**config.mk**
```make
export PLATFORM = ihp-sg13g2
export DESIGN_NAME = multicycle_sequencer
export DESIGN_NICKNAME = d
export VERILOG_FILES = /design/src/rtl/multicycle_sequencer.sv
export SDC_FILE = /design/constraint.sdc
export NUM_CORES = 1
export LEC_CHECK = 0
export BUFFER_PORTS_ARGS = -buffer_cell sg13g2_buf_4
export CAP_MARGIN = 20
export CELL_PAD_IN_SITES_DETAIL_PLACEMENT = 1
export CELL_PAD_IN_SITES_GLOBAL_PLACEMENT = 1
export CORE_MARGIN = 18
export CORE_UTILIZATION = 46
export DETAILED_ROUTE_END_ITERATION = 7
export PLACE_DENSITY_LB_ADDON = 0.1
export REMOVE_ABC_BUFFERS = 1
export SLEW_MARGIN = 10
export SYNTH_ARGS = -nofsm -noshare
export SYNTH_HDL_FRONTEND = slang
export SYNTH_SLANG_ARGS = --single-unit
export TNS_END_PERCENT = 30
```
**constraint.sdc**
```tcl
create_clock -name clk -period 2.23 [get_ports clk]
set_clock_uncertainty 0.2 [all_clocks]
set_input_delay 0.446 -clock clk [delete_from_list [all_inputs] [get_ports clk]]
set_output_delay 0.446 -clock clk [all_outputs]
set_load 0.01 [all_outputs]
```
**src/rtl/multicycle_sequencer.sv**
```systemverilog
`timescale 1ns/1ps
// Multi-cycle control sequencer for the RV64 datapath.
// Steps instructions through fetch/decode/exec/mem/wb and owns the memory handshake.
module multicycle_sequencer #(
  parameter int TIMEOUT = 16,
  parameter int CNT_W   = 32
) (
  input  logic             clk,
  input  logic             reset,
  input  logic             run,
  input  logic [6:0]       opcode,
  input  logic             take_branch,
  input  logic             mem_ready,
  output logic             mem_req,
  output logic             mem_is_data,
  output logic             mem_we,
  output logic             ir_load,
  output logic             pc_load,
  output logic             pc_sel,
  output logic             reg_we,
  output logic [2:0]       state,
  output logic             halted,
  output logic             trapped,
  output logic [1:0]       trap_cause,
  output logic [CNT_W-1:0] retired
);

  typedef enum logic [2:0] {
    S_IDLE   = 3'd0,
    S_FETCH  = 3'd1,
    S_DECODE = 3'd2,
    S_EXEC   = 3'd3,
    S_MEM    = 3'd4,
    S_WB     = 3'd5,
    S_HALT   = 3'd6,
    S_TRAP   = 3'd7
  } state_t;

  localparam logic [6:0] OP_LOAD   = 7'b0000011;
  localparam logic [6:0] OP_STORE  = 7'b0100011;
  localparam logic [6:0] OP_OP     = 7'b0110011;
  localparam logic [6:0] OP_IMM    = 7'b0010011;
  localparam logic [6:0] OP_OP32   = 7'b0111011;
  localparam logic [6:0] OP_IMM32  = 7'b0011011;
  localparam logic [6:0] OP_BRANCH = 7'b1100011;
  localparam logic [6:0] OP_JAL    = 7'b1101111;
  localparam logic [6:0] OP_JALR   = 7'b1100111;
  localparam logic [6:0] OP_LUI    = 7'b0110111;
  localparam logic [6:0] OP_AUIPC  = 7'b0010111;
  localparam logic [6:0] OP_SYSTEM = 7'b1110011;

  localparam bit          TO_EN   = TIMEOUT != 0;
  localparam logic [31:0] TO_LAST = 32'(TIMEOUT - 1);

  state_t           st;
  state_t           nxt_instr;
  logic [31:0]      wait_cnt;
  logic [1:0]       cause_q;
  logic [CNT_W-1:0] ret_q;

  logic is_load;
  logic is_store;
  logic is_branch;
  logic is_system;
  logic is_legal;
  logic timed_out;

  assign is_load   = opcode == OP_LOAD;
  assign is_store  = opcode == OP_STORE;
  assign is_branch = opcode == OP_BRANCH;
  assign is_system = opcode == OP_SYSTEM;

  always_comb begin
    is_legal = 1'b0;
    unique case (1'b1)
      opcode == OP_LOAD,
      opcode == OP_STORE,
      opcode == OP_OP,
      opcode == OP_IMM,
      opcode == OP_OP32,
      opcode == OP_IMM32,
      opcode == OP_BRANCH,
      opcode == OP_JAL,
      opcode == OP_JALR,
      opcode == OP_LUI,
      opcode == OP_AUIPC: is_legal = 1'b1;
      default:            is_legal = 1'b0;
    endcase
  end

  // A ready arriving on the threshold cycle still completes normally.
  assign timed_out = TO_EN && mem_req && !mem_ready
                  && (wait_cnt == TO_LAST);

  assign nxt_instr = run ? S_FETCH : S_IDLE;

  always_comb begin
    mem_req     = 1'b0;
    mem_is_data = 1'b0;
    mem_we      = 1'b0;
    ir_load     = 1'b0;
    pc_load     = 1'b0;
    reg_we      = 1'b0;
    unique case (st)
      S_FETCH: begin
        mem_req = 1'b1;
        ir_load = mem_ready;
      end
      S_EXEC: begin
        pc_load = is_branch;
      end
      S_MEM: begin
        mem_req     = 1'b1;
        mem_is_data = 1'b1;
        mem_we      = is_store;
        pc_load     = is_store & mem_ready;
      end
      S_WB: begin
        reg_we  = 1'b1;
        pc_load = 1'b1;
      end
      default: begin
      end
    endcase
    pc_sel = pc_load & take_branch;
  end

  always_ff @(posedge clk or posedge reset) begin
    if (reset) begin
      st       <= S_IDLE;
      wait_cnt <= '0;
      cause_q  <= '0;
      ret_q    <= '0;
    end else begin
      if (mem_req && !mem_ready)
        wait_cnt <= wait_cnt + 32'd1;
      else
        wait_cnt <= '0;

      if (pc_load)
        ret_q <= ret_q + CNT_W'(1);

      unique case (st)
        S_IDLE: begin
          if (run)
            st <= S_FETCH;
        end
        S_FETCH: begin
          if (mem_ready) begin
            st <= S_DECODE;
          end else if (timed_out) begin
            st      <= S_TRAP;
            cause_q <= 2'd2;
          end
        end
        S_DECODE: begin
          if (is_legal) begin
            st <= S_EXEC;
          end else if (is_system) begin
            st <= S_HALT;
          end else begin
            st      <= S_TRAP;
            cause_q <= 2'd1;
          end
        end
        S_EXEC: begin
          if (is_branch)
            st <= nxt_instr;
          else if (is_load || is_store)
            st <= S_MEM;
          else
            st <= S_WB;
        end
        S_MEM: begin
          if (mem_ready) begin
            st <= is_store ? nxt_instr : S_WB;
          end else if (timed_out) begin
            st      <= S_TRAP;
            cause_q <= 2'd3;
          end
        end
        S_WB: begin
          st <= nxt_instr;
        end
        default: begin
        end
      endcase
    end
  end

  assign state      = st;
  assign halted     = st == S_HALT;
  assign trapped    = st == S_TRAP;
  assign trap_cause = cause_q;
  assign retired    = ret_q;

endmodule

```
**ihp-sg13g2_excerpts/config.mk**
```make
# From ihp-sg13g2/config.mk (excerpt)
# The design's config.mk overrides what is set with ?=.
export DONT_USE_CELLS += \
sg13g2_lgcp_1 \
sg13g2_sighold \
sg13g2_slgcp_1 \
sg13g2_dfrbp_2
export IO_PLACER_V ?= Metal2
export IO_PLACER_H ?= Metal3
export MIN_ROUTING_LAYER    ?= Metal2
export MAX_ROUTING_LAYER    ?= Metal5
```
**ihp-sg13g2_excerpts/tech.lef**
```lef
# From ihp-sg13g2/lef/sg13g2_tech.lef (excerpt)
LAYER Metal2
  TYPE ROUTING ;
  DIRECTION VERTICAL ;
  PITCH 0.48 ;
  WIDTH 0.20 ;
END Metal2
LAYER Metal3
  TYPE ROUTING ;
  DIRECTION HORIZONTAL ;
  PITCH 0.42 ;
  WIDTH 0.20 ;
END Metal3
LAYER Metal4
  TYPE ROUTING ;
  DIRECTION VERTICAL ;
  PITCH 0.48 ;
  WIDTH 0.20 ;
END Metal4
LAYER Metal5
  TYPE ROUTING ;
  DIRECTION HORIZONTAL ;
  PITCH 0.42 ;
  WIDTH 0.20 ;
END Metal5
# From ihp-sg13g2/lef/sg13g2_stdcell.lef (excerpt)
SITE CoreSite
  CLASS CORE ;
  SIZE 0.48 BY 3.78 ;
END CoreSite
```
**ihp-sg13g2_excerpts/setRC.tcl**
```tcl
# From ihp-sg13g2/setRC.tcl (excerpt)
# Resistance in kohm and capacitance in pF, per um of wire. Final timing uses extracted values instead.
set_layer_rc -layer Metal2 -resistance 2.53519E-03 -capacitance 1.69121E-04
set_layer_rc -layer Metal3 -resistance 1.54329E-03 -capacitance 1.82832E-04
set_layer_rc -layer Metal4 -resistance 6.31424E-04 -capacitance 1.66454E-04
set_layer_rc -layer Metal5 -resistance 6.84051E-04 -capacitance 8.57431E-05
set_wire_rc -signal -resistance 2.07259E-03 -capacitance 1.73072E-04
set_wire_rc -clock -resistance 2.48603E-03 -capacitance 1.44812E-04
```
**ihp-sg13g2_excerpts/cells.lib**
```liberty
/* An excerpt, not the whole library; the values are those that the flow read. It holds, for a
   selection of cell families, the type with the most total area after synthesis of the first run.
   It also covers part of the worst setup path after synthesis of the first run. Some of that path's
   arcs have their delay table, with only the index points near the path's slews and loads. Of an
   arc's conditions, only those that set its delay on the path are kept. The other tables are
   samples, cut to their first index points. Everything else is left out. */
/* ihp-sg13g2/lib/sg13g2_stdcell_typ_1p20V_25C.lib */
library (sg13g2_stdcell_typ_1p20V_25C) {
  delay_model : table_lookup;
  capacitive_load_unit (1,pf);
  leakage_power_unit : "1pW";
  time_unit : "1ns";
  voltage_unit : "1V";
  nom_temperature : 25;
  nom_voltage : 1.2;
  operating_conditions (sg13g2_stdcell_typ_1p20V_25C) {
    process : 1;
    temperature : 25;
    voltage : 1.2;
  }
  power_lut_template (POWER_7x7ds1) {
    variable_1 : input_transition_time;
    variable_2 : total_output_net_capacitance;
  }
  lu_table_template (TIMING_DELAY_7x7ds1) {
    variable_1 : input_net_transition;
    variable_2 : total_output_net_capacitance;
  }
  power_lut_template (passive_POWER_7x1ds1) {
    variable_1 : input_transition_time;
  }
  cell (sg13g2_a22oi_1) {
    area : 10.8486;
    pin (Y) {
      direction : "output";
      function : "!((A1*A2)+(B1*B2))";
      timing () {
        related_pin : "A2";
        timing_sense : negative_unate;
        timing_type : combinational;
        when : "(A1 * B1)";
        cell_rise (TIMING_DELAY_7x7ds1) {
          index_1 ("0.0186, 0.0966");
          index_2 ("0.001, 0.0234, 0.039");
          values ( \
            "0.0613914, 0.19217, 0.281642", \
            "0.0914372, 0.225951, 0.315976" \
          );
        }
      }
    }
    pin (A1) {
      direction : "input";
      capacitance : 0.00310361;
      rise_capacitance : 0.00308057;
      fall_capacitance : 0.00312665;
    }
    pin (A2) {
      direction : "input";
      capacitance : 0.00309569;
      rise_capacitance : 0.00314706;
      fall_capacitance : 0.00304433;
    }
    pin (B1) {
      direction : "input";
      capacitance : 0.00303787;
      rise_capacitance : 0.00317505;
      fall_capacitance : 0.0029007;
    }
    pin (B2) {
      direction : "input";
      capacitance : 0.00301539;
      rise_capacitance : 0.00307879;
      fall_capacitance : 0.002952;
    }
  }
  cell (sg13g2_and2_1) {
    area : 9.072;
    cell_leakage_power : 137.61;
    pin (X) {
      direction : "output";
      function : "(A*B)";
      timing () {
        related_pin : "B";
        timing_sense : positive_unate;
        timing_type : combinational;
        cell_rise (TIMING_DELAY_7x7ds1) {
          index_1 ("0.0186, 0.0966");
          index_2 ("0.001, 0.0234");
          values ( \
            "0.0708644, 0.139707", \
            "0.101782, 0.171414" \
          );
        }
      }
    }
    pin (A) {
      direction : "input";
      capacitance : 0.00254256;
      rise_capacitance : 0.00254437;
      fall_capacitance : 0.00254074;
    }
    pin (B) {
      direction : "input";
      capacitance : 0.00253612;
      rise_capacitance : 0.0025895;
      fall_capacitance : 0.00248274;
    }
  }
  cell (sg13g2_and4_1) {
    area : 14.5152;
    pin (X) {
      direction : "output";
      function : "(A*B*C*D)";
      timing () {
        related_pin : "C";
        timing_sense : positive_unate;
        timing_type : combinational;
        cell_rise (TIMING_DELAY_7x7ds1) {
          index_1 ("0.0186, 0.0966");
          index_2 ("0.001, 0.0234, 0.039");
          values ( \
            "0.135677, 0.218892, 0.264012", \
            "0.163985, 0.247489, 0.292928" \
          );
        }
      }
    }
    pin (A) {
      direction : "input";
      capacitance : 0.00236977;
      rise_capacitance : 0.0023564;
      fall_capacitance : 0.00238314;
    }
    pin (B) {
      direction : "input";
      capacitance : 0.00249579;
      rise_capacitance : 0.00253026;
      fall_capacitance : 0.00246131;
    }
    pin (C) {
      direction : "input";
      capacitance : 0.00249119;
      rise_capacitance : 0.00253497;
      fall_capacitance : 0.00244741;
    }
    pin (D) {
      direction : "input";
      capacitance : 0.00249915;
      rise_capacitance : 0.00255237;
      fall_capacitance : 0.00244592;
    }
  }
  cell (sg13g2_buf_2) {
    area : 9.072;
    pin (X) {
      direction : "output";
      function : "A";
      timing () {
        related_pin : "A";
        timing_sense : positive_unate;
        timing_type : combinational;
        cell_rise (TIMING_DELAY_7x7ds1) {
          index_1 ("0.0186, 0.0966, 0.174");
          index_2 ("0.001, 0.0468");
          values ( \
            "0.0560683, 0.126202", \
            "0.0935084, 0.164723", \
            "0.117733, 0.190429" \
          );
        }
      }
    }
    pin (A) {
      direction : "input";
      capacitance : 0.00261926;
      rise_capacitance : 0.002663;
      fall_capacitance : 0.00257552;
    }
  }
  cell (sg13g2_dfrbpq_1) {
    area : 48.9888;
    cell_leakage_power : 510.516;
    pin (Q) {
      direction : "output";
      function : "IQ";
    }
    pin (CLK) {
      direction : "input";
      capacitance : 0.00276968;
      rise_capacitance : 0.00296935;
      fall_capacitance : 0.00253673;
      internal_power () {
        rise_power (passive_POWER_7x1ds1) {
          index_1 ("0.0186, 0.0966");
          values ( \
            "0.0110468, 0.0106605" \
          );
        }
      }
    }
    pin (D) {
      direction : "input";
      capacitance : 0.00141962;
      rise_capacitance : 0.00140953;
      fall_capacitance : 0.00142972;
    }
    pin (RESET_B) {
      direction : "input";
      capacitance : 0.00508666;
      rise_capacitance : 0.00509659;
      fall_capacitance : 0.00507838;
    }
    ff (IQ,IQN) {
      clear : "RESET_B'";
      clocked_on : "CLK";
      next_state : "D";
    }
  }
  cell (sg13g2_nand4_1) {
    area : 10.8864;
    cell_leakage_power : 91.5718;
    pin (Y) {
      direction : "output";
      function : "!(A*B*C*D)";
      timing () {
        related_pin : "C";
        timing_sense : negative_unate;
        timing_type : combinational;
        cell_fall (TIMING_DELAY_7x7ds1) {
          index_1 ("0.0186, 0.0966");
          index_2 ("0.001, 0.0234");
          values ( \
            "0.0791897, 0.257114", \
            "0.10484, 0.287102" \
          );
        }
      }
    }
    pin (A) {
      direction : "input";
      capacitance : 0.00287103;
      rise_capacitance : 0.00290247;
      fall_capacitance : 0.00283958;
    }
    pin (B) {
      direction : "input";
      capacitance : 0.00301034;
      rise_capacitance : 0.00310698;
      fall_capacitance : 0.00291369;
    }
    pin (C) {
      direction : "input";
      capacitance : 0.00302907;
      rise_capacitance : 0.00313842;
      fall_capacitance : 0.00291972;
    }
    pin (D) {
      direction : "input";
      capacitance : 0.00299934;
      rise_capacitance : 0.00312127;
      fall_capacitance : 0.00287742;
    }
  }
  cell (sg13g2_nor2_1) {
    area : 7.2576;
    cell_leakage_power : 82.9235;
    pin (Y) {
      direction : "output";
      function : "!(A+B)";
    }
    pin (A) {
      direction : "input";
      capacitance : 0.00304068;
      rise_capacitance : 0.00301218;
      fall_capacitance : 0.00306918;
    }
    pin (B) {
      direction : "input";
      capacitance : 0.00291906;
      rise_capacitance : 0.00299277;
      fall_capacitance : 0.00284534;
    }
  }
  cell (sg13g2_xnor2_1) {
    area : 14.5152;
    cell_leakage_power : 194.767;
    pin (Y) {
      direction : "output";
      function : "!(A^B)";
      timing () {
        related_pin : "B";
        timing_sense : positive_unate;
        timing_type : combinational;
        when : "A";
        cell_fall (TIMING_DELAY_7x7ds1) {
          index_1 ("0.0966, 0.174, 0.3294");
          index_2 ("0.001, 0.0234");
          values ( \
            "0.103958, 0.197621", \
            "0.124748, 0.219568", \
            "0.154555, 0.252014" \
          );
        }
      }
      internal_power () {
        related_pin : "B";
        rise_power (POWER_7x7ds1) {
          index_1 ("0.0186, 0.0966, 0.174");
          index_2 ("0.001, 0.0234");
          values ( \
            "0.00795466, 0.0079216", \
            "0.00761747, 0.00777512", \
            "0.00762305, 0.00778906" \
          );
        }
      }
    }
    pin (A) {
      direction : "input";
      capacitance : 0.00562179;
      rise_capacitance : 0.00565498;
      fall_capacitance : 0.0055886;
    }
    pin (B) {
      direction : "input";
      capacitance : 0.00508831;
      rise_capacitance : 0.00510961;
      fall_capacitance : 0.00506701;
    }
  }
}
```
**Word-level counts from Yosys, hierarchy flattened**

Index checks and enable logic that the tools add are counted.

- Bits in registers: 69
- Bits in latches: 0
- RAM bits: 0
- Memory bits (read-only): 0
- Input port bits: 12
- Memories kept: 0

- $add $sub $neg: 2
- Multiply operators: 0
- Divide/modulo/power cells: 0
- Magnitude comparators: 0
- Equality and inequality tests: 27
- Shifts and indexed selects: 0
- Mux-type cells: 26
- Bitwise gates (word level): 2
- Reductions and logical operators: 11

Operator list:

| kind | number |
|---|---|
| $add A32 B1 Y32 const B | 2 |
| $eq A32 B4 Y1 const B | 1 |
| $mux W32 | 1 |
| $eq A7 B6 Y1 const B | 4 |
| $eq A7 B7 Y1 const B | 4 |
| $eq A7 B5 Y1 const B | 3 |
| $mux W3 | 7 |
| $pmux W3 S6 | 1 |
| $ne A2 B2 Y1 const B | 7 |
| $eq A3 B3 Y1 const B | 4 |
| $mux W2 | 6 |
| $reduce_or A11 Y1 | 1 |
| $mux W1 | 9 |
| $eq A7 B2 Y1 const B | 1 |
| $reduce_and A7 Y1 | 1 |
| $eq A3 B2 Y1 const B | 2 |
| $pmux W2 S3 | 1 |
| $reduce_bool A6 Y1 | 1 |
| $eq A3 B1 Y1 const B | 1 |
| $logic_not A3 Y1 | 1 |
| $pmux W1 S3 | 1 |
| $reduce_bool A3 Y1 | 1 |
| $and A1 B1 Y1 | 2 |
| $logic_and A1 B1 Y1 | 2 |
| other kinds (4) | 4 |

**Depth between registers and ports, before layout**

Gate-level depths: netlist of the first run.

- Word-level depth: 8
- Depth in mapped cells: 9
- Mapped depth without buffers: 6

**Least setup slack after synthesis of the first run**

No wires, ideal clock.

- Path kind: input port to flip-flop
- Start point: input opcode[0]
- End point: register ret_q[10] (netlist: retired[10])
- Library setup time: 124 ps
- Data arrival time: 1,394 ps
- Path slack: 512 ps
- Stages: 8
- Path buffers: 2
- Path through: and2_1 nand4_1 a22oi_1 buf_2 and4_1 buf_2 nand4_1 xnor2_1

- Cells in the longest elaborated chain, start to end: 3
- Elaborated cells between the ends (all ways): 4
- Those cells by class: 2 x eq/ne; 1 x mux; 1 x bitwise

RTL lines:

| what | line | text |
|---|---|---|
| start: declaration | 11 | `input logic [6:0] opcode,` |
| $eq A7 B6 Y1 | 69 | `assign is_store = opcode == OP_STORE;` |
| $and A1 B1 Y1 | 116 | `pc_load = is_store & mem_ready;` |
| $pmux W1 S3 * | 104 | `unique case (st)` |
| net pc_load | 18 | `output logic pc_load,` |
| end signal: assignment | 141 | `ret_q <= ret_q + CNT_W'(1);` |
| end: declaration | 59 | `logic [CNT_W-1:0] ret_q;` |

Mark *: on every way through the listed nets, which the timed path passes. The rest lies on a longest branch.
A chain may end at the register's enable or synchronous reset.

**Worst setup path in the final report of the first run**

- Start point: register st[2] (netlist: state[2])
- End point: output pc_load

- Cells in the longest elaborated chain, start to end: 2
- Elaborated cells between the ends (all ways): 4
- Those cells by class: 3 x eq/ne; 1 x mux

RTL lines:

| what | line | text |
|---|---|---|
| start: declaration | 55 | `state_t st;` |
| start signal: assignment | 168 | `st <= nxt_instr;` |
| start signal: assignment | 176 | `st <= is_store ? nxt_instr : S_WB;` |
| start signal: assignment | 183 | `st <= nxt_instr;` |
| $eq A3 B3 Y1 or $eq A3 B2 Y1 (tied branches) | 104 |  |
| $pmux W1 S3 * | 104 |  |
| end: declaration | 18 |  |

Mark *: on every way between the ends. The rest lies on a longest branch, timed or not.

**Cells and area after synthesis of the first run, for the excerpt's cell types**

Instances and area:

| cell type | number | area of all instances (µm²) |
|---|---|---|
| dfrbpq_1 | 69 | 3,380.2 |
| xnor2_1 | 36 | 522.5 |
| nor2_1 | 39 | 283.0 |
| nand4_1 | 22 | 239.5 |
| and2_1 | 13 | 117.9 |
| and4_1 | 7 | 101.6 |
| buf_2 | 4 | 36.3 |
| a22oi_1 | 1 | 10.8 |
| types not in the excerpt (25) | 175 | 1,758.2 |
| all cells | 366 | 6,450.2 |

**Cell delays on the worst setup path before layout of the first run**

No wires, ideal clock.

- Path kind: input port to flip-flop
- Arrival at the input port: 0.4460 ns

Arcs:

| cell type | arc | edge in and out | input transition (ns) | fanout | load capacitance (pF) | arc delay (ns) |
|---|---|---|---|---|---|---|
| and2_1 | B -> X | rise -> rise | 0.0000 | 3 | 0.0092 | 0.0886 |
| nand4_1 | C -> Y | rise -> fall | 0.0500 | 1 | 0.0030 | 0.1059 |
| a22oi_1 | A2 -> Y | fall -> rise | 0.0752 | 1 | 0.0027 | 0.0931 |
| buf_2 | A -> X | rise -> rise | 0.0664 | 10 | 0.0375 | 0.1354 |
| and4_1 | C -> X | rise -> rise | 0.0866 | 1 | 0.0027 | 0.1666 |
| buf_2 | A -> X | rise -> rise | 0.0389 | 10 | 0.0332 | 0.1153 |
| nand4_1 | D -> Y | rise -> fall | 0.0779 | 1 | 0.0051 | 0.1354 |
| xnor2_1 | B -> Y | fall -> fall | 0.1062 | 1 | 0.0014 | 0.1083 |

- Data arrival time: 1.3945 ns
- Required time: 1.9064 ns
- Path slack: 0.5119 ns

==> impl_metrics.csv, run 1 <==
group,metric,value,unit
critical_path,worst-endpoint-required,1.58,ns
floorplan,starting_density_of_the_core,46.62,%
sta,finalHoldViolCount,0,
final_layout,area.growth.synth_to_final,20.62,%
sta,post-route-worst-setup-slack,0.2121,ns
detailed_routing,wl_metal3,5115,um
final_layout,total_nets_final,467,
power_and_ir_drop,clock_power_share,28.8,%
detailed_routing,first_drt_iteration_drcs,105,
detailed_routing,routed-via-count,2775,
cts,clk_transition_reported_paths,0.03,ns
detailed_routing,routed-wl-metal4,94,um
critical_path,regToRegStartpoint,"state[2]",
critical_path,critPathMaxFanout,8,
detailed_routing,wirelength,11480,um
outcome,result_of_the_run,"finished, violations left",
cts,ctsRootBufferMaster,"sg13g2_buf_4",
detailed_routing,post-route-drc-count,0,
detailed_routing,post_drt_via_cell_ratio,5.981,
floorplan,tap_cells,0,
worst_hold_path,holdPathStages,1,
placement,gpl.final_weighted_congestion,0.4858,
final_layout,layout.filler_cells,875,
power_and_ir_drop,seq_power_share,57.4,%
sta,finalMaxSlewViolations,0,
critical_path,critical_path_class,"flip-flop to output pin",
placement,dp.final_hpwl,8871,um
final_layout,layout-drive-gt1-share,17.67,%
power_and_ir_drop,total_leakage_power,386.2,nW
sta,slew-limit-headroom,88.88,%
worst_hold_path,worst_hold_launch,"retired[31]",
outcome,failed_checks,"max-fanout violations",
yosys,synth.yosys.seq_area_share,52.41,%
yosys,synth.ff_latch_count,69,
detailed_routing,top_layer,"Metal4",
critical_path,cp_data_arrival_time,1.37,ns
floorplan,core_area,13840,um^2
sta,period_minus_slack,2.018,ns
placement,place_ws,0.1594,ns
critical_path,capturing_point_of_the_worst_reg2reg_path,"retired[10]",
power_and_ir_drop,irDropWorstVdd,5.984,mV
power_and_ir_drop,power_frac_comb,13.8,%
grt,grt_pass1_wl,19040,um
cts,number_of_gates_resized_after_cts,0,
critical_path,critPathCaptureType,"output pin",
final_layout,final_util,56.23,%
final_layout,antennaDiodeCount,0,
yosys,netlist_area,6450,um^2
critical_path,reg2reg_setup_slack,0.41,ns
sta,setup_viol,0,
worst_hold_path,min_path_type,"flip-flop to flip-flop",
detailed_routing,antenna_violating_nets_post_route,0,
cts,tritoncts.num_buffers,17,
power_and_ir_drop,areal_power_density_over_the_cells,404.5,nW/um^2
grt,grt_usage,6.933,%
power_and_ir_drop,power.internal,2.500,mW
yosys,netlist-cell-type-count,33,
grt,antenna_found_initial,0,
yosys,post_synth.cell_area_avg,17.62,um^2
power_and_ir_drop,sw_frac_of_total,20.56,%
grt,first_global_vias,3018,
cts,postCtsHoldBufs,0,
sta,fmaxAchievable,495.6,MHz
grt,grt.overflow.total,0,
sta,setup-tns-final,0,ns
cts,worst_skew_pair.late_latency,0.33,ns
floorplan,die-height,154.4,um
yosys,synth-warning-count,1,
power_and_ir_drop,power.total,3.147,mW
power_and_ir_drop,p_sw,0.6469,mW
grt,maximum_number_of_pins_on_one_net_before_global_route_repair,17,
placement,portBuffers,57,
critical_path,r2r_cells,8,
cts,clock-sinks,69,
floorplan,die_area,23840,um^2
cts,cts_setup_buffers,0,
sta,transition_at_the_pin_with_the_smallest_max_transition_slack,0.2788,ns
detailed_routing,detailedRoute.firstPassIterationCount,4,
detailed_routing,wirelength_metal2,6266,um
detailed_routing,wl_per_cell,24.73,um
critical_path,critical_path.startpoint,"state[2]",
worst_hold_path,hold_path_end,"retired[31]",
sta,fanout_violations,1,
final_layout,final-instance-count-excl-fill,464,
job,drv_cap,0,
floorplan,io-pin-count,58,
yosys,postSynthCellCount,366,
cts,clockBufferDepth,2,
cts,htree_levels,4,
floorplan,rows,31,
placement,place.detailed.instances,436,
floorplan,die_w,154.4,um
critical_path,setup.worst_path.start_class,"flip-flop",
sta,grt_setup_unrepaired,"false",
sta,timing.final.crit_share,90.49,%
cts,tritoncts,"done",
## Yosys cell counts (all sizes together)
library cell | n | area share, %
nor4 | 14 | 2.9
and3 | 6 | 1.2
or4 | 1 | 0.23
a22oi | 1 | 0.17
nand2b | 4 | 0.56
nor3 | 8 | 1.1
nand2 | 28 | 3.2
xor2 | 24 | 5.4
or3 | 1 | 0.20
and2 | 13 | 1.8
o21ai | 10 | 1.4
mux2 | 1 | 0.28
or2 | 3 | 0.45
buf | 13 | 2.2
dfrbpq | 69 | 52
nand4 | 22 | 3.7
a221oi | 3 | 0.68
nand3 | 26 | 3.7
inv | 19 | 1.6
and4 | 8 | 1.8
nor2b | 6 | 0.90
xnor2 | 36 | 8.1
nor2 | 39 | 4.4
a21oi | 9 | 1.3
a21o | 2 | 0.39
## metal layers
layer   vias to the layer above  track usage (%)
Metal3                       19            10.58
Metal5                        -                0
Metal1                     1500                -
Metal2                     1256            18.05
Metal4                        0                0
## critical path: stages (launching register included)
cell	delay [ns]
sg13g2_dfrbpq_1	0.25
sg13g2_nor2b_1	0.18
sg13g2_nand2_1	0.11
sg13g2_a22oi_1	0.09
sg13g2_buf_1	0.17
sg13g2_buf_1	0.13
sg13g2_buf_4	0.10
## power groups by stage
stage               Clock, mW  Sequential (mW)  Combinational, mW
CTS                     0.924             1.81              0.442
floorplan                   0             1.83              0.201
global route            0.979             1.81              0.483
global placement            0             1.82              0.433
detailed placement          0             1.82              0.438
finish                  0.907             1.81              0.433
## metrics by stage
stage               area [um^2]  hold slack (ns)
floorplan                  6310          0.08116
global placement           7328          0.07042
detailed placement         7328          0.06917
CTS                        7780          0.08279
global route               7780          0.09738
finish                     7780          0.07619
## how the worst max path moves through the flow
stage	to	slack (ns)	cells past startpoint
after CTS	pc_load	0.19	6
after global placement	retired[10]	0.17	9
final	pc_load	0.21	6
after detailed placement	retired[7]	0.16	9
after global routing	pc_load	0.04	6
after floorplan	retired[0]	0.17	1
## state kept, by name (all words and copies together), names as in the netlist
| register | cells |
|---|---|
| wait_cnt | 32 |
| trap_cause | 2 |
| state | 3 |
| retired | 32 |
## cells in the final DEF, fill, tap and decap left out, types with 10 or more instances in the layout
cell type and instances:
sg13g2_xnor2_1 36, sg13g2_buf_4 58, sg13g2_nand4_1 22, sg13g2_nor2_1 39, sg13g2_o21ai_1 10, sg13g2_buf_8 16
sg13g2_nand3_1 26, sg13g2_buf_1 25, sg13g2_inv_1 30, sg13g2_xor2_1 24, sg13g2_and2_1 13, sg13g2_nand2_1 27
sg13g2_dfrbpq_1 69, sg13g2_nor4_1 11
## kinds of logic after synthesis
group / count (synthesis) / share of synthesized area [%]
compound gates: 25 / 3.909
mux: 1 / 0.2813
buf+inv: 32 / 3.769
simple gates: 179 / 26.13
flops: 69 / 52.41
xor+xnor: 60 / 13.50
## layout make-up
class / instances / area [um^2] / area share (%)
sequential: 69 / 3380 / 43.45
multi-input combinational: 265 / 2827 / 36.33
timing repair buffer: 83 / 1018 / 13.08
clock buffer: 17 / 391.9 / 5.037
inverter: 19 / 103.4 / 1.329
clock inverter: 11 / 59.88 / 0.7696
Note: power is estimated with default switching activity, not from simulation.
==> run 2: changes to the inputs <==
- BUFFER_PORTS_ARGS: -buffer_cell sg13g2_buf_4 -> unset
- CORE_UTILIZATION: 46 -> 50
- DONT_BUFFER_PORTS: unset -> 1
- clock period: 2.23 -> 1.9 ns (I/O delays scaled with it)
==> run 2 against run 1 <==
Compared with the run above:
- the run still ends with max-fanout violations unresolved
- utilization up 0.65 points
- register-to-register slack worse by 0.27 ns
- final cell count down 10%
- hold slack worse by 0.019 ns
- clock power up 16%
- critical path type unchanged
- sequential power up 18%
- wire length down 2.2%
- non-clock buffer count down 48
- power up 13%
- clock-buffer cell count unchanged
- via count down 4.5%
- critical path depth down 1
==> impl_metrics.csv, run 2 (synthesis results as in run 1) <==
group,metric,value,unit
final_layout,final_util,56.88,%
placement,portBuffers,0,
outcome,failed_checks,"max-fanout violations",
placement,dp.final_hpwl,8683,um
detailed_routing,antenna_violating_nets_post_route,0,
placement,gpl.final_weighted_congestion,0.4454,
detailed_routing,wl_per_cell,26.98,um
final_layout,antennaDiodeCount,0,
power_and_ir_drop,areal_power_density_over_the_cells,504.6,nW/um^2
cts,clk_transition_reported_paths,0.03,ns
placement,place.detailed.instances,385,
final_layout,area.growth.synth_to_final,9.508,%
floorplan,starting_density_of_the_core,51.94,%
final_layout,final-instance-count-excl-fill,416,
detailed_routing,detailedRoute.firstPassIterationCount,4,
sta,fin_worst_hold_slack,0.05705,ns
final_layout,layout-drive-gt1-share,8.654,%
job,drv_cap,0,
sta,fmaxAchievable,557.8,MHz
critical_path,critical_path_class,"flip-flop to output pin",
critical_path,setup.worst_path.start_class,"flip-flop",
power_and_ir_drop,irDropWorstVdd,4.378,mV
grt,maximum_number_of_pins_on_one_net_before_global_route_repair,17,
critical_path,worst-endpoint-required,1.32,ns
floorplan,core_area,12420,um^2
cts,clockBufferDepth,2,
cts,clock-sinks,69,
sta,setup-tns-final,0,ns
grt,first_global_vias,2809,
sta,finalHoldViolCount,0,
floorplan,io-pin-count,58,
detailed_routing,wirelength,11220,um
detailed_routing,post-route-drc-count,0,
detailed_routing,top_layer,"Metal4",
sta,finalMaxSlewViolations,0,
worst_hold_path,min_path_type,"primary input to flip-flop",
cts,htree_levels,4,
grt,grt_pass1_wl,17800,um
critical_path,critPathMaxFanout,8,
sta,fanout_violations,1,
power_and_ir_drop,total_leakage_power,329.0,nW
sta,transition_at_the_pin_with_the_smallest_max_transition_slack,0.2814,ns
critical_path,critPathCaptureType,"output pin",
sta,slew-limit-headroom,88.78,%
detailed_routing,routed-via-count,2650,
grt,grt.overflow.total,0,
floorplan,die_area,22370,um^2
critical_path,cp_data_arrival_time,1.21,ns
detailed_routing,routed-wl-metal4,73,um
floorplan,die_w,149.6,um
sta,setup_viol,0,
final_layout,total_nets_final,419,
detailed_routing,wl_metal3,4851,um
cts,ctsRootBufferMaster,"sg13g2_buf_4",
floorplan,tap_cells,0,
final_layout,final_common_cell,"sg13g2_dfrbpq_1",
sta,period_minus_slack,1.793,ns
cts,tritoncts,"done",
detailed_routing,wirelength_metal2,6299,um
grt,antenna_found_initial,0,
detailed_routing,first_drt_iteration_drcs,135,
sta,timing.final.crit_share,94.35,%
cts,worst_skew_pair.late_latency,0.33,ns
floorplan,rows,29,
power_and_ir_drop,power.total,3.564,mW
grt,grt_usage,7.090,%
cts,tritoncts.num_buffers,17,
final_layout,final_cell_mix,"68 x sg13g2_dfrbpq_1, 39 x sg13g2_nor2_1, 36 x sg13g2_xnor2_1, 29 x sg13g2_inv_1, 28 x sg13g2_buf_1",
detailed_routing,post_drt_via_cell_ratio,6.370,
outcome,result_of_the_run,"finished, violations left",
floorplan,die-height,149.6,um
## run 2: changes by cell type in the layout (fill, tap and decap cells not counted), sizes merged
| cell | change |
|---|---|
| buf | -48 |
## run 2: worst max-delay path, stage by stage (launching register included)
cell and delay (ns):
sg13g2_dfrbpq_1 0.22, sg13g2_nor2b_2 0.16, sg13g2_nand3_1 0.10, sg13g2_a22oi_1 0.15, sg13g2_buf_8 0.13, sg13g2_and2_1 0.11
## run 2: final timing paths
check	from	end	slack, ns	cells past startpoint
worst max-delay path	state[0]	pc_sel	0.11	5
worst min-delay path	mem_ready	state[2]	0.06	3
worst max register to register	retired[7]	retired[15]	0.14	7
max in group asynchronous	reset	wait_cnt[3]	0.97	3
min in group asynchronous	reset	retired[5]	0.08	1
worst min register to register	retired[31]	retired[31]	0.11	1
## run 2: through the flow
stage	setup slack (ns)	instance area, um^2
2_1_floorplan	-0.1620	6310
3_3_place_gp	0.1281	6554
3_5_place_dp	0.05010	6554
4_1_cts	0.04817	7020
5_1_grt	-0.00009670	7063
6_report	0.1073	7063
## run 2: timing repair
action	CTS	global route
hold buffers	0	0
setup buffers	1	2
endpoints found under the setup margin	1	9
gates resized for setup	2	6
endpoints found under the hold margin	0	0
pin swaps	1	1
## run 2: layer usage
metal	vias up	GRT usage, %
Metal1	1401	-
Metal2	1231	17.91
Metal3	18	11.19
Metal4	0	0
Metal5	-	0
## run 2: cell type report
cell class | count | area (um^2)
Sequential cell | 69 | 3382
Timing Repair Buffer | 35 | 281.2
Inverter | 19 | 105.2
Clock inverter | 11 | 59.88
Multi-Input combinational cell | 265 | 2843
Fill cell | 811 | 5354
Clock buffer | 17 | 391.9
## run 2: power by group
part           total (mW)  switching [mW]  internal, mW
Combinational       0.371           0.245         0.126
Clock                1.05           0.403         0.651
Sequential           2.14          0.0765          2.06
==> run 3: changes to the inputs <==
- PLACE_DENSITY_LB_ADDON: 0.1 -> 0.2
- SLEW_MARGIN: 10 -> 30
==> run 3 against run 2 <==
Compared with the run above:
- the run still ends with max-fanout violations unresolved
- clock power hardly changed
- largest power group unchanged
- critical path type unchanged
- sequential cell count stayed put
- worst setup slack better by 0.0054 ns
- global-route usage is 0.14 points higher
- highest routed layer is now Metal5
==> impl_metrics.csv, run 3 (synthesis results as in run 1) <==
group,metric,value,unit
detailed_routing,routed-via-count,2675,
final_layout,area.growth.synth_to_final,9.705,%
detailed_routing,detailedRoute.firstPassIterationCount,4,
floorplan,tap_cells,0,
sta,finalMaxSlewViolations,0,
critical_path,critical_path_buf_inv_count,1,
sta,post-route-worst-setup-slack,0.1126,ns
detailed_routing,wirelength,11340,um
sta,setup_viol,0,
grt,maximum_number_of_pins_on_one_net_before_global_route_repair,17,
sta,transition_at_the_pin_with_the_smallest_max_transition_slack,0.3246,ns
final_layout,seqCellArea,3382,um^2
final_layout,layout.cell_area.non_filler,7076,um^2
detailed_routing,antenna_violating_nets_post_route,0,
detailed_routing,wirelength_metal2,6303,um
detailed_routing,wl_metal3,4917,um
critical_path,cp_data_arrival_time,1.21,ns
sta,slew-limit-headroom,87.05,%
placement,portBuffers,0,
cts,tritoncts,"done",
grt,first_global_vias,2816,
grt,grt_pass1_wl,18220,um
sta,fmaxAchievable,559.5,MHz
outcome,failed_checks,"max-fanout violations",
final_layout,multi_input_area,2832,um^2
cts,clock-sinks,69,
final_layout,final_cell_mix,"68 x sg13g2_dfrbpq_1, 39 x sg13g2_nor2_1, 36 x sg13g2_xnor2_1, 30 x sg13g2_inv_1, 29 x sg13g2_buf_1",
detailed_routing,routed-wl-metal4,100,um
power_and_ir_drop,areal_power_density_over_the_cells,507.1,nW/um^2
detailed_routing,post-route-drc-count,0,
cts,postCtsHoldBufs,0,
critical_path,crit_path_max_incr_delay,0.24,ns
placement,dp.final_hpwl,8708,um
sta,fanout_violations,1,
sta,period_minus_slack,1.787,ns
placement,place.detailed.instances,387,
critical_path,setup.worst_path.start_class,"flip-flop",
critical_path,crit_family,"simple AND/OR/NAND/NOR gates",
floorplan,starting_density_of_the_core,51.94,%
detailed_routing,top_layer,"Metal5",
outcome,result_of_the_run,"finished, violations left",
power_and_ir_drop,irDropWorstVdd,6.682,mV
floorplan,rows,29,
floorplan,die_area,22370,um^2
detailed_routing,first_drt_iteration_drcs,137,
detailed_routing,post_drt_via_cell_ratio,6.384,
final_layout,layout-drive-gt1-share,8.592,%
placement,placement.cell_area,6572,um^2
critical_path,cp_cell_sequence,"nor2b_2, nand3_1, a22oi_1, buf_8, and2_1",
final_layout,final-instance-count-excl-fill,419,
sta,grt_setup_unrepaired,"true",
sta,finalHoldViolCount,0,
critical_path,critPathCaptureType,"output pin",
grt,grt_usage,7.235,%
critical_path,critical_path_class,"flip-flop to output pin",
floorplan,die-height,149.6,um
sta,timing.final.crit_share,94.07,%
job,drv_cap,0,
power_and_ir_drop,total_leakage_power,328.5,nW
worst_hold_path,min_path_type,"primary input to flip-flop",
floorplan,io-pin-count,58,
placement,gpl.final_weighted_congestion,0.4934,
detailed_routing,wl_per_cell,27.07,um
grt,antenna_found_initial,0,
placement,place_ws,0.07882,ns
critical_path,worst-endpoint-required,1.32,ns
cts,htree_levels,4,
cts,clk_transition_reported_paths,0.03,ns
cts,clockBufferDepth,2,
final_layout,antennaDiodeCount,0,
cts,ctsRootBufferMaster,"sg13g2_buf_4",
floorplan,die_w,149.6,um
critical_path,critPathMaxFanout,8,
critical_path,critical_path.slowest_cell,"sg13g2_dfrbpq_1",
final_layout,total_nets_final,422,
floorplan,core_area,12420,um^2
cts,worst_skew_pair.late_latency,0.33,ns
final_layout,layout.filler_cells,798,
final_layout,final_common_cell,"sg13g2_dfrbpq_1",
cts,tritoncts.num_buffers,17,
grt,grt.overflow.total,0,
run 3: timing repair:
item / in CTS / in global routing
setup buffers: 1 / 3
gates resized for setup: 2 / 3
setup endpoints to repair: 1 / 11
pin swaps: 1 / 2
run 3: metal layers:
layer   track usage [%]  vias up
Metal1                -     1422
Metal4                0        3
Metal2            18.63     1227
Metal5                0        -
Metal3            11.14       23
run 3: tightest hold or removal path, delay by kind of cell:
kind | cells | cell delay [ns]
simple gates | 1 | 0.06
compound gates | 2 | 0.08
run 3: where the power goes:
| part | total [mW] | internal [mW] | switching (mW) |
|---|---|---|---|
| logic | 0.381 | 0.136 | 0.245 |
| registers | 2.14 | 2.06 | 0.0749 |
| clock network | 1.07 | 0.651 | 0.418 |
| total | 3.59 | 2.85 | 0.738 |
run 3: path summary, 6_finish.rpt:
| path | start | end | slack, ns | depth (start not counted) |
|---|---|---|---|---|
| max | state[0] | pc_sel | 0.11 | 5 |
| max reg2reg | retired[7] | retired[18] | 0.12 | 7 |
| min reg2reg | retired[31] | retired[31] | 0.11 | 1 |
| min in group asynchronous | reset | retired[19] | 0.13 | 1 |
| max in group asynchronous | reset | state[0] | 0.92 | 3 |
| min | mem_ready | state[2] | 0.03 | 3 |
run 3: final cells by class:
| class | count | share of cell area [%] |
|---|---|---|
| inverter | 19 | 1.462 |
| multi-input combinational | 265 | 40.03 |
| clock inverter | 11 | 0.8462 |
| sequential | 69 | 47.79 |
| clock buffer | 17 | 5.538 |
| timing repair buffer | 38 | 4.333 |
run 3: stage by stage:
step | total power, mW | utilization (%) | hold WS [ns] | setup TNS (ns)
6_report | 3.588 | 56.98 | 0.02601 | 0
5_1_grt | 3.743 | 56.98 | 0.01948 | -0.002985
4_1_cts | 3.614 | 56.69 | 0.01656 | 0
3_5_place_dp | 2.531 | 52.92 | 0.1063 | 0
3_3_place_gp | 2.518 | 52.92 | 0.1071 | 0
2_1_floorplan | 2.387 | - | 0.08116 | -6.685
